$ cat src/rtl/muldiv_unit.sv
// Iterative multi-cycle multiply/divide unit: radix-2 shift-add multiply and
// restoring divide on magnitudes, with a final sign-fix step and start/busy/done handshake.
module muldiv_unit #(
  parameter int WIDTH = 32
) (
  input  logic             clk,
  input  logic             reset,
  input  logic             clear,
  input  logic             start,
  input  logic [1:0]       op,
  input  logic [WIDTH-1:0] a_in,
  input  logic [WIDTH-1:0] b_in,
  output logic             busy,
  output logic             done,
  output logic [WIDTH-1:0] hi_out,
  output logic [WIDTH-1:0] lo_out,
  output logic             div_by_zero
);

  localparam logic [2:0] S_IDLE = 3'd0;
  localparam logic [2:0] S_PREP = 3'd1;
  localparam logic [2:0] S_RUN  = 3'd2;
  localparam logic [2:0] S_FIX  = 3'd3;
  localparam logic [2:0] S_DONE = 3'd4;

  localparam int CW = (WIDTH > 1) ? $clog2(WIDTH) : 1;

  logic [2:0]         state;
  logic [1:0]         op_q;
  logic [WIDTH-1:0]   a_q;
  logic [WIDTH-1:0]   b_q;
  logic               neg_res;
  logic               neg_rem;
  logic [2*WIDTH-1:0] acc;
  logic [CW-1:0]      count;

  logic               is_div;
  logic               is_signed;
  logic [WIDTH-1:0]   abs_a;
  logic [WIDTH-1:0]   abs_b;
  logic [WIDTH:0]     mul_sum;
  logic [WIDTH:0]     div_trial;
  logic [2*WIDTH-1:0] acc_next;
  logic [2*WIDTH-1:0] prod_fix;
  logic [WIDTH-1:0]   fix_hi;
  logic [WIDTH-1:0]   fix_lo;

  assign is_div    = op_q[1];
  assign is_signed = ~op_q[0];
  assign busy      = (state != S_IDLE);
  assign done      = (state == S_DONE);

  assign abs_a = (is_signed && a_q[WIDTH-1]) ? -a_q : a_q;
  assign abs_b = (is_signed && b_q[WIDTH-1]) ? -b_q : b_q;

  // During RUN a_q/b_q hold magnitudes; acc is {partial product, multiplier}
  // for MUL and {partial remainder, dividend/quotient} for DIV.
  assign mul_sum   = {1'b0, acc[2*WIDTH-1:WIDTH]} + {1'b0, (acc[0] ? a_q : '0)};
  assign div_trial = acc[2*WIDTH-1:WIDTH-1] - {1'b0, b_q};

  always_comb begin
    acc_next = acc;
    if (is_div) begin
      if (!div_trial[WIDTH])
        acc_next = {div_trial[WIDTH-1:0], acc[WIDTH-2:0], 1'b1};
      else
        acc_next = {acc[2*WIDTH-2:0], 1'b0};
    end else begin
      acc_next = {mul_sum, acc[WIDTH-1:1]};
    end
  end

  always_comb begin
    prod_fix = neg_res ? -acc : acc;
    fix_hi   = prod_fix[2*WIDTH-1:WIDTH];
    fix_lo   = prod_fix[WIDTH-1:0];
    if (is_div) begin
      fix_lo = neg_res ? -acc[WIDTH-1:0] : acc[WIDTH-1:0];
      fix_hi = neg_rem ? -acc[2*WIDTH-1:WIDTH] : acc[2*WIDTH-1:WIDTH];
    end
  end

  always_ff @(posedge clk) begin
    if (reset) begin
      state       <= S_IDLE;
      op_q        <= '0;
      a_q         <= '0;
      b_q         <= '0;
      neg_res     <= 1'b0;
      neg_rem     <= 1'b0;
      acc         <= '0;
      count       <= '0;
      hi_out      <= '0;
      lo_out      <= '0;
      div_by_zero <= 1'b0;
    end else if (clear) begin
      state <= S_IDLE;
    end else begin
      case (state)
        S_IDLE: begin
          if (start) begin
            op_q        <= op;
            a_q         <= a_in;
            b_q         <= b_in;
            div_by_zero <= 1'b0;
            state       <= S_PREP;
          end
        end
        S_PREP: begin
          neg_res <= is_signed & (a_q[WIDTH-1] ^ b_q[WIDTH-1]);
          neg_rem <= is_signed & a_q[WIDTH-1];
          a_q     <= abs_a;
          b_q     <= abs_b;
          acc     <= is_div ? {{WIDTH{1'b0}}, abs_a} : {{WIDTH{1'b0}}, abs_b};
          count   <= CW'(WIDTH - 1);
          if (is_div && (b_q == '0)) begin
            lo_out      <= '1;
            hi_out      <= a_q;
            div_by_zero <= 1'b1;
            state       <= S_DONE;
          end else begin
            state <= S_RUN;
          end
        end
        S_RUN: begin
          acc   <= acc_next;
          count <= count - 1'b1;
          if (count == '0)
            state <= S_FIX;
        end
        S_FIX: begin
          hi_out <= fix_hi;
          lo_out <= fix_lo;
          state  <= S_DONE;
        end
        S_DONE:  state <= S_IDLE;
        default: state <= S_IDLE;
      endcase
    end
  end

endmodule

$ cat config.mk
export PLATFORM = ihp-sg13g2
export DESIGN_NAME = muldiv_unit
export DESIGN_NICKNAME = d
export VERILOG_FILES = /design/src/rtl/muldiv_unit.sv
export SDC_FILE = /design/constraint.sdc
export NUM_CORES = 1
export LEC_CHECK = 0
export BUFFER_PORTS_ARGS = -buffer_cell sg13g2_buf_2
export CORE_MARGIN = 20
export CORE_UTILIZATION = 62
export CTS_BUF_LIST = sg13g2_buf_16
export DETAILED_ROUTE_END_ITERATION = 10
export PLACE_DENSITY = 0.91
export SLEW_MARGIN = 30
export SYNTH_ARGS = -nofsm -noshare
export SYNTH_HDL_FRONTEND = slang
export SYNTH_SLANG_ARGS = --single-unit
export TNS_END_PERCENT = 20
$ cat constraint.sdc
create_clock -name clk -period 5.4 [get_ports clk]
set_clock_uncertainty 0.05 [all_clocks]
set_input_delay 0.27 -clock clk [delete_from_list [all_inputs] [get_ports clk]]
set_output_delay 0.27 -clock clk [all_outputs]
set_load 0.02 [all_outputs]
==> results_dict.tcl, run 1 <==
set metrics [dict create \
    wl_per_cell_um 28.8 \
    power_density_mw_per_mm2 114 \
    status "complete, no violations" \
    ys_ff_latch 205 \
    fin_crit_sh 0.724 \
    overflow 0 \
    drc 0 \
    setup.worst_path.start_class "register" \
    syn2layout_area_growth_pct 10.4 \
    leakage_nw 1160 \
    postCtsHoldBufs 0 \
    min_to "b_q[27]" \
    post-cts-setup-buffers 0 \
    synth_top_area_frac 0.316 \
    clk_pin_slew_ps 30 \
    critPathMaxFanout 7 \
    drt_iter0_drc 1831 \
    wl_metal3_mm 34.1 \
    fin_nets 2807 \
    slew_violations 0 \
    cp-end-kind "register" \
    grt_pass1_vias 17200 \
    portBuffers 136 \
    yosys_warnings 1 \
    start_util 0.631 \
    insertion_delay_ps 260 \
    tap-cell-count 0 \
    drv_fanout 0 \
    ios 137 \
    min-delay-start "b_in[27]" \
    final_cells 2738 \
    max_stage_delay_ps 490 \
    grt_max_degree 9 \
    criticalPathCategory "reg2reg" \
    antenna_found_initial 0 \
    die_h_um 266 \
    grt_pass1_wl_mm 120 \
    ys.flop_type "dfrbpq_1" \
    seq_area_frac_synth 0.316 \
    worst_slew_pin_slew_ps 736 \
    yosys-top-cells-count "nand2_1, nor2_1, buf_1, o21ai_1, dfrbpq_1" \
    dr.pass1.iters 5 \
    cts_buffer_depth 3 \
    synth_area_leaders "dfrbpq_1, xnor2_1, o21ai_1, nand2_1, nor2_1" \
    synth_cells 2439 \
    worstReg2RegEnd "hi_out[30]" \
    diodes 0 \
    root_buffer "buf_16" \
    coreArea_mm2 0.0504 \
    cts_resized 0 \
    die_area_mm2 0.0710 \
    vias 18800 \
    crit_required_ps 5490 \
    netlist_area_mm2 0.0318 \
    synth.avg_cell_area_um2 13.0 \
    fill_cells 2368 \
    die_w_um 266 \
    hold_violations 0 \
    final_antenna_net_count 0 \
    multi_input_area_mm2 0.0186 \
    ff2ff_path_depth 16 \
    crit_arrival_ps 3990 \
    num_rows 59 \
    cts_sinks 205 \
    place.gp.congestion 0.558 \
    slew_headroom 0.707 \
    path_cells "nor4_2 > nand4_1 > nor4_2 > nand4_1 > or4_1 > nand3b_1 > o21ai_1 > nand4_1 > nor3_2 > and2_1 > buf_1 > a21oi_1 > xnor2_1 > a21oi_1 > a21oi_1 > nor2_1" \
    holdPathStages 3 \
    drive_gt1_frac 0.0727 \
    yosysMostFrequentCell "nand2_1" \
    wl_metal2_mm 35.8 \
    fmax_ghz 0.256 \
    numCtsBuffers 31 \
    dr_wl_metal4_mm 8.53 \
    tns_ps 0 \
    irDropWorstVdd_mv 2.43 \
    register_area_mm2 0.0100 \
    rsz0062_at_grt "false" \
    final-setup-viol-count 0 \
    dpl.hpwl_mm 63.2 \
    rrSetupSlack_ps 1490 \
    worstHoldPathType "in2reg" \
    drv_cap 0 \
    worstReg2RegStart "acc[1]" \
    yosysTopAreaCell "dfrbpq_1" \
    h-tree-depth 2 \
    viasPerCell 6.85 \
    synth_cell_type_count 39 \
    cts_tree "done" \
    dp.cells 2704 \
    grtUsageTotal 0.140 \
    hold_slack_ps 144 \
    fin_crit_ps 3910 \
    final_util 0.696 \
    slowest_stage "o21ai_1" \
    wl_mm 78.8 \
]
## registers in the layout (all words and copies together), names as in the netlist
| register | count |
|---|---|
| a_q | 32 |
| acc | 64 |
| b_q | 32 |
| count | 5 |
| div_by_zero | 1 |
| hi_out | 32 |
| lo_out | 32 |
| neg_rem | 1 |
| neg_res | 1 |
| op_q | 2 |
| state | 3 |
## placed cells by master (no fill, tap or decap), drive strengths merged, types with 41 or more instances in the layout
cell type,Yosys,final
xnor2,183,183
nor3,144,144
tiehi,1,205
a221oi,44,44
inv,78,79
nand3,41,41
dfrbpq,205,205
o21ai,241,241
a22oi,114,114
nor2,273,273
a21oi,205,205
nand2,274,274
buf,322,416
## area by class of cell
| type | instances | area share |
|---|---|---|
| clock buffers | 33 | 0.0427 |
| clock inverters | 1 | 0.000310 |
| inverters | 78 | 0.0121 |
| multi-input cells | 1833 | 0.530 |
| flip-flops and latches | 205 | 0.286 |
| tie cells | 205 | 0.0424 |
| repair buffers | 383 | 0.0868 |
## metrics by stage
step	total power [W]	instance area, µm²	worst slack [ps]
after floorplan	0.00251	33300	2610
after global placement	0.00260	33600	1810
after detailed placement	0.00262	33600	1620
after CTS	0.00398	35100	1570
after global routing	0.00410	35100	1190
final	0.00401	35100	1490
## power breakdown
group / total, W / switching, W / internal (W)
Combinational: 0.000474 / 0.000292 / 0.000182
Sequential: 0.00216 / 0.0000476 / 0.00211
Clock: 0.00138 / 0.000485 / 0.000890
## routing by layer
layer   share of wire  vias up  global-route usage
Metal3           0.43     1320               0.214
Metal2           0.45     8553               0.346
Metal1              -     8849                   -
Metal5         0.0036        -                   0
Metal4           0.11       28              0.0148
## how the worst max path moves through the flow
stage	endpoint	slack (ps)	depth (start not counted)	from
floorplan	hi_out[24]	2610	20	acc[0]
global placement	hi_out[30]	1810	16	acc[1]
detailed placement	hi_out[11]	1620	19	b_q[1]
CTS	hi_out[30]	1570	16	acc[1]
global route	hi_out[30]	1190	16	acc[1]
finish	hi_out[30]	1490	16	acc[1]
## worst max-delay path, delay by kind of cell (launching register included)
family | cells | cell delay (ps)
buffers and inverters | 1 | 210
and+or+nand+nor | 10 | 2390
DFF | 1 | 240
AOI/OAI and AO/OA | 4 | 790
xor gates and xnor gates | 1 | 100
## logic make-up after synthesis
kind of cell | Yosys count | synth area share
muxes | 27 | 0.0305
and+or+nand+nor | 948 | 0.252
DFF | 205 | 0.316
other | 1 | 0.000228
AOI/OAI and AO/OA | 635 | 0.200
buffers and inverters | 400 | 0.0995
xor gates and xnor gates | 223 | 0.102
No activity file was read; power rests on OpenSTA's default activity.
==> run 2, diff against run 1 <==
==> constraint.sdc (replaced) <==
create_clock -name clk -period 3.9 [get_ports clk]
set_clock_uncertainty 0.05 [all_clocks]
set_input_delay 0.195 -clock clk [delete_from_list [all_inputs] [get_ports clk]]
set_output_delay 0.195 -clock clk [all_outputs]
set_load 0.02 [all_outputs]
==> run 2 against run 1 <==
  * Worst setup slack got worse by 1200 ps
  * Maximum frequency is 7.7% higher
  * Core utilization is 0.19 points higher
  * Flip-flop and latch count unchanged
  * Sequential share of layout area fell by 0.077 points
  * Cell area grew 0.27%
  * Non-clock buffer count up 8
  * Largest cell class unchanged
  * Largest power group unchanged
==> results_dict.tcl, run 2 (same netlist as run 1, synthesis figures left out) <==
set metrics [dict create \
    status "complete, no violations" \
    dpl.hpwl_mm 63.0 \
    die_area_mm2 0.0710 \
    dr.pass1.iters 5 \
    insertion_delay_ps 250 \
    criticalPathCategory "reg2reg" \
    overflow 0 \
    clk_pin_slew_ps 30 \
    ios 137 \
    drv_cap 0 \
    cts_tree "done" \
    power_density_mw_per_mm2 158 \
    place.gp.congestion 0.540 \
    worst_slew_pin_slew_ps 624 \
    cts_resized 0 \
    hold_slack_ps 54.7 \
    diodes 0 \
    num_rows 59 \
    pwr-share-seq 0.538 \
    fmax_ghz 0.275 \
    fin_nets 2815 \
    rsz0062_at_grt "false" \
    switching_power_w 0.00114 \
    register_area_mm2 0.0100 \
    grt_pass1_wl_mm 121 \
    start_util 0.631 \
    h-tree-depth 2 \
    tns_ps 0 \
    grt_max_degree 9 \
    drc 0 \
    wl_mm 79.2 \
    switching_share 0.205 \
    drt_iter0_drc 1963 \
    final_antenna_net_count 0 \
    tap-cell-count 0 \
    die_w_um 266 \
    postCtsHoldBufs 0 \
    grtUsageTotal 0.141 \
    portBuffers 136 \
    worstHoldPathType "in2reg" \
    fin_crit_sh 0.931 \
    hold_violations 0 \
    final-setup-viol-count 0 \
    drive_gt1_frac 0.0747 \
    leakage_nw 1160 \
    ff2ff_path_depth 16 \
    holdPathStages 2 \
    fill_cells 2346 \
    pwr-share-clk 0.343 \
    largest_reg_flops 64 \
    final_common_cell "nand2_1" \
    fin_crit_ps 3630 \
    grt_pass1_vias 17500 \
    coreArea_mm2 0.0504 \
    slew_violations 0 \
    slew_headroom 0.751 \
    irDropWorstVdd_mv 5.31 \
    multi_input_area_mm2 0.0186 \
    vias 18900 \
    largest_register "acc" \
    numCtsBuffers 31 \
    syn2layout_area_growth_pct 10.7 \
    drv_fanout 0 \
    viasPerCell 6.87 \
    critPathMaxFanout 8 \
    post-cts-setup-buffers 0 \
    cts_sinks 205 \
    cts_buffer_depth 3 \
    layout_common_cells "nand2_1, nor2_1, buf_1" \
    root_buffer "buf_16" \
    cp-end-kind "register" \
    die_h_um 266 \
    antenna_found_initial 0 \
    p_int_w 0.00440 \
    wl_per_cell_um 28.8 \
    crit_required_ps 3950 \
    crit_arrival_ps 3680 \
    setup.worst_path.start_class "register" \
    pwr-share-comb 0.119 \
]
-- run 2: cell types whose count changed in the layout (fill, tap and decap cells not counted), sizes merged --
| cell | delta |
|---|---|
| buf | +8 |
-- run 2: routing by layer --
layer	GRT usage	routed length, µm	up-vias
Metal3	0.219	34100	1420
Metal4	0.0165	9060	52
Metal1	-	-	8869
Metal2	0.344	35700	8518
Metal5	0	389	-
-- run 2: worst paths after layout --
path                   start    endpoint  slack, ps
setup / recovery      b_q[0]  lo_out[31]        270
hold / removal         clear    state[1]         50
setup reg to reg      b_q[0]  lo_out[31]        270
hold reg to reg   hi_out[17]  hi_out[17]        240
-- run 2: through the flow --
stage,instances,instance area [µm²],worst slack [ps],power (W),utilization
6_report,2746,35200,270,0.00554,0.698
5_1_grt,2746,35200,51.6,0.00567,0.698
4_1_cts,2746,35200,374,0.00550,0.698
3_5_place_dp,2712,33700,386,0.00363,0.668
3_3_place_gp,2712,33700,513,0.00361,0.668
2_1_floorplan,2643,33300,1110,0.00348,-
-- run 2: power by group through the flow --
stage | clock network, W | logic (W) | registers [W]
2_1_floorplan | 0 | 0.000527 | 0.00295
3_3_place_gp | 0 | 0.000604 | 0.00300
3_5_place_dp | 0 | 0.000624 | 0.00300
4_1_cts | 0.00189 | 0.000635 | 0.00298
5_1_grt | 0.00197 | 0.000711 | 0.00299
6_report | 0.00190 | 0.000657 | 0.00299
-- run 2: cell type report --
class,instances,area share
Timing Repair Buffer,391,0.0892
Clock buffer,33,0.0425
Tie cell,205,0.0423
Multi-Input combinational cell,1833,0.528
Inverter,78,0.0121
Sequential cell,205,0.285
Clock inverter,1,0.000309
-- run 2: critical path, stage by stage, from the launching register on --
cell and delay (ps):
dfrbpq_1 240, nor4_2 220, nand4_1 230, nor4_2 240, nand4_1 350, nor4_2 200
and4_1 220, nor2b_2 130, nand2b_2 70, or3_1 190, nor4_2 220, a21oi_2 140
nor3_2 440, buf_8 210, buf_2 120, nor2_1 50, nor3_1 130
==> run 3, diff against run 2 <==
--- a/config.mk
+++ b/config.mk
@@ -7,10 +7,10 @@
 export LEC_CHECK = 0
 export BUFFER_PORTS_ARGS = -buffer_cell sg13g2_buf_2
 export CORE_MARGIN = 20
-export CORE_UTILIZATION = 62
+export CORE_UTILIZATION = 30
 export CTS_BUF_LIST = sg13g2_buf_16
 export DETAILED_ROUTE_END_ITERATION = 10
-export PLACE_DENSITY = 0.91
+export PLACE_DENSITY = 0.53
 export SLEW_MARGIN = 30
 export SYNTH_ARGS = -nofsm -noshare
 export SYNTH_HDL_FRONTEND = slang
==> run 3 against run 2 <==
  * Via count is 5.8% lower
  * Sequential power hardly changed
  * Hold slack worse by 5.2 ps
  * Global-route usage is 5.5 points lower
  * Sequential share of layout area hardly changed
  * Critical endpoint is now hi_out[30]
  * Cell count hardly changed
  * Core utilization is 36 points lower
  * Flip-flop and latch count stayed put
  * Clock power is 2% higher
  * Cell area is 0.12% lower
  * Non-clock buffer count is 1 lower
  * Critical path type unchanged
==> results_dict.tcl, run 3 (same netlist as run 1, synthesis figures left out) <==
set metrics [dict create \
    clk_pin_slew_ps 30 \
    worstHoldPathType "in2reg" \
    portBuffers 136 \
    antenna_found_initial 0 \
    metal3_usage 0.151 \
    tns_ps 0 \
    die_area_mm2 0.134 \
    setup.worst_path.start_class "register" \
    grt_pass1_wl_mm 133 \
    root_buffer "buf_16" \
    grt_pass1_vias 17800 \
    grt_max_degree 9 \
    fin_crit_ps 3480 \
    irDropWorstVdd_mv 2.49 \
    finalPower_w 0.00561 \
    cp-end-kind "register" \
    ff2ff_path_depth 16 \
    dr.pass1.iters 5 \
    worst_slew_pin_slew_ps 782 \
    start_util 0.305 \
    drv_fanout 0 \
    layout_common_cells "nand2_1, nor2_1, buf_1" \
    h-tree-depth 2 \
    coreArea_mm2 0.104 \
    criticalPathCategory "reg2reg" \
    wl_mm 90.3 \
    use_metal4 0.00253 \
    slew_violations 0 \
    crit_required_ps 3990 \
    tap-cell-count 0 \
    vias 17800 \
    die_w_um 366 \
    ios 137 \
    cts_resized 0 \
    rsz0062_at_grt "false" \
    use_metal2 0.195 \
    largest_register "acc" \
    die_h_um 366 \
    num_rows 85 \
    final-setup-viol-count 0 \
    fin_nets 2814 \
    fin_crit_sh 0.893 \
    crit_arrival_ps 3580 \
    holdPathStages 3 \
    cts_sinks 205 \
    power_density_mw_per_mm2 159 \
    final_antenna_net_count 0 \
    drc 0 \
    min-delay-start "op[0]" \
    final_util 0.337 \
    slowest_stage "o21ai_1" \
    worstReg2RegStart "acc[1]" \
    drt_iter0_drc 1129 \
    place.gp.congestion 0.525 \
    numCtsBuffers 31 \
    cts_buffer_depth 3 \
    dpl.hpwl_mm 73.9 \
    diodes 0 \
    fill_cells 7042 \
    leakage_nw 4440 \
    viasPerCell 6.47 \
    syn2layout_area_growth_pct 10.5 \
    drv_cap 0 \
    critPathMaxFanout 7 \
    overflow 0 \
    fmax_ghz 0.287 \
    slew_headroom 0.688 \
    final_common_cell "nand2_1" \
    hold_violations 0 \
    top_usage_layer "Metal2" \
    worstSetupStartpoint "acc[1]" \
    cts_tree "done" \
    grtUsageTotal 0.0863 \
    insertion_delay_ps 270 \
    path_cells "nor4_2 > nand4_1 > nor4_2 > nand4_1 > or4_1 > nand3b_1 > o21ai_1 > nand4_1 > nor3_2 > and2_1 > buf_1 > a21oi_1 > xnor2_1 > a21oi_1 > a21oi_1 > nor2_1" \
    wl_per_cell_um 32.9 \
    drive_gt1_frac 0.0732 \
    status "complete, no violations" \
    max_stage_delay_ps 310 \
    largest_reg_flops 64 \
]
-- run 3: cell count changes in the layout (fill, tap and decap cells not counted) --
cell and change:
buf_2 -2, buf_1 +3, buf_8 -2
-- run 3: layout make-up --
class | instances | area [µm²] | share of cell area
tie cells | 205 | 1490 | 0.0423
multi-input cells | 1833 | 18600 | 0.529
clock inverters | 1 | 10.9 | 0.000310
repair buffers | 390 | 3100 | 0.0881
inverters | 78 | 425 | 0.0121
clock buffers | 33 | 1500 | 0.0426
flip-flops and latches | 205 | 10000 | 0.286
-- run 3: path summary, 6_finish.rpt --
path / to / slack [ps]
min reg2reg: hi_out[10] / 250
max: hi_out[30] / 420
min: op_q[0] / 50
max reg2reg: hi_out[30] / 420
-- run 3: layer usage --
| metal | routed length (µm) | part of all wire |
|---|---|---|
| Metal3 | 43700 | 0.48 |
| Metal5 | 41 | 0.00045 |
| Metal4 | 3350 | 0.037 |
| Metal2 | 43300 | 0.48 |
-- run 3: worst max-delay path: cells and delay by family, from the launching register on --
| kind | cells | cell delay [ps] |
|---|---|---|
| compound gates | 4 | 560 |
| xor+xnor | 1 | 110 |
| buf+inv | 1 | 240 |
| flops | 1 | 250 |
| simple gates | 10 | 2170 |
-- run 3: timing repair --
action,CTS,global route
endpoints found under the setup margin,0,7
hold buffers,0,0
setup buffers,0,1
endpoints found under the hold margin,0,0
-- run 3: where the power goes --
part,total [W],switching [W],internal [W]
Combinational,0.000676,0.000421,0.000255
Sequential,0.00299,0.0000664,0.00292
Clock,0.00194,0.000706,0.00123
Total,0.00561,0.00119,0.00441
-- run 3: through the flow --
step                setup WS [ps]  hold slack, ps  area (µm²)  std cells
finish                        416            49.4       35100       2745
global route                 21.8            12.1       35100       2745
CTS                           302            4.94       35100       2744
detailed placement            312             243       33600       2710
global placement              423             238       33600       2710
floorplan                    1110             216       33300       2643
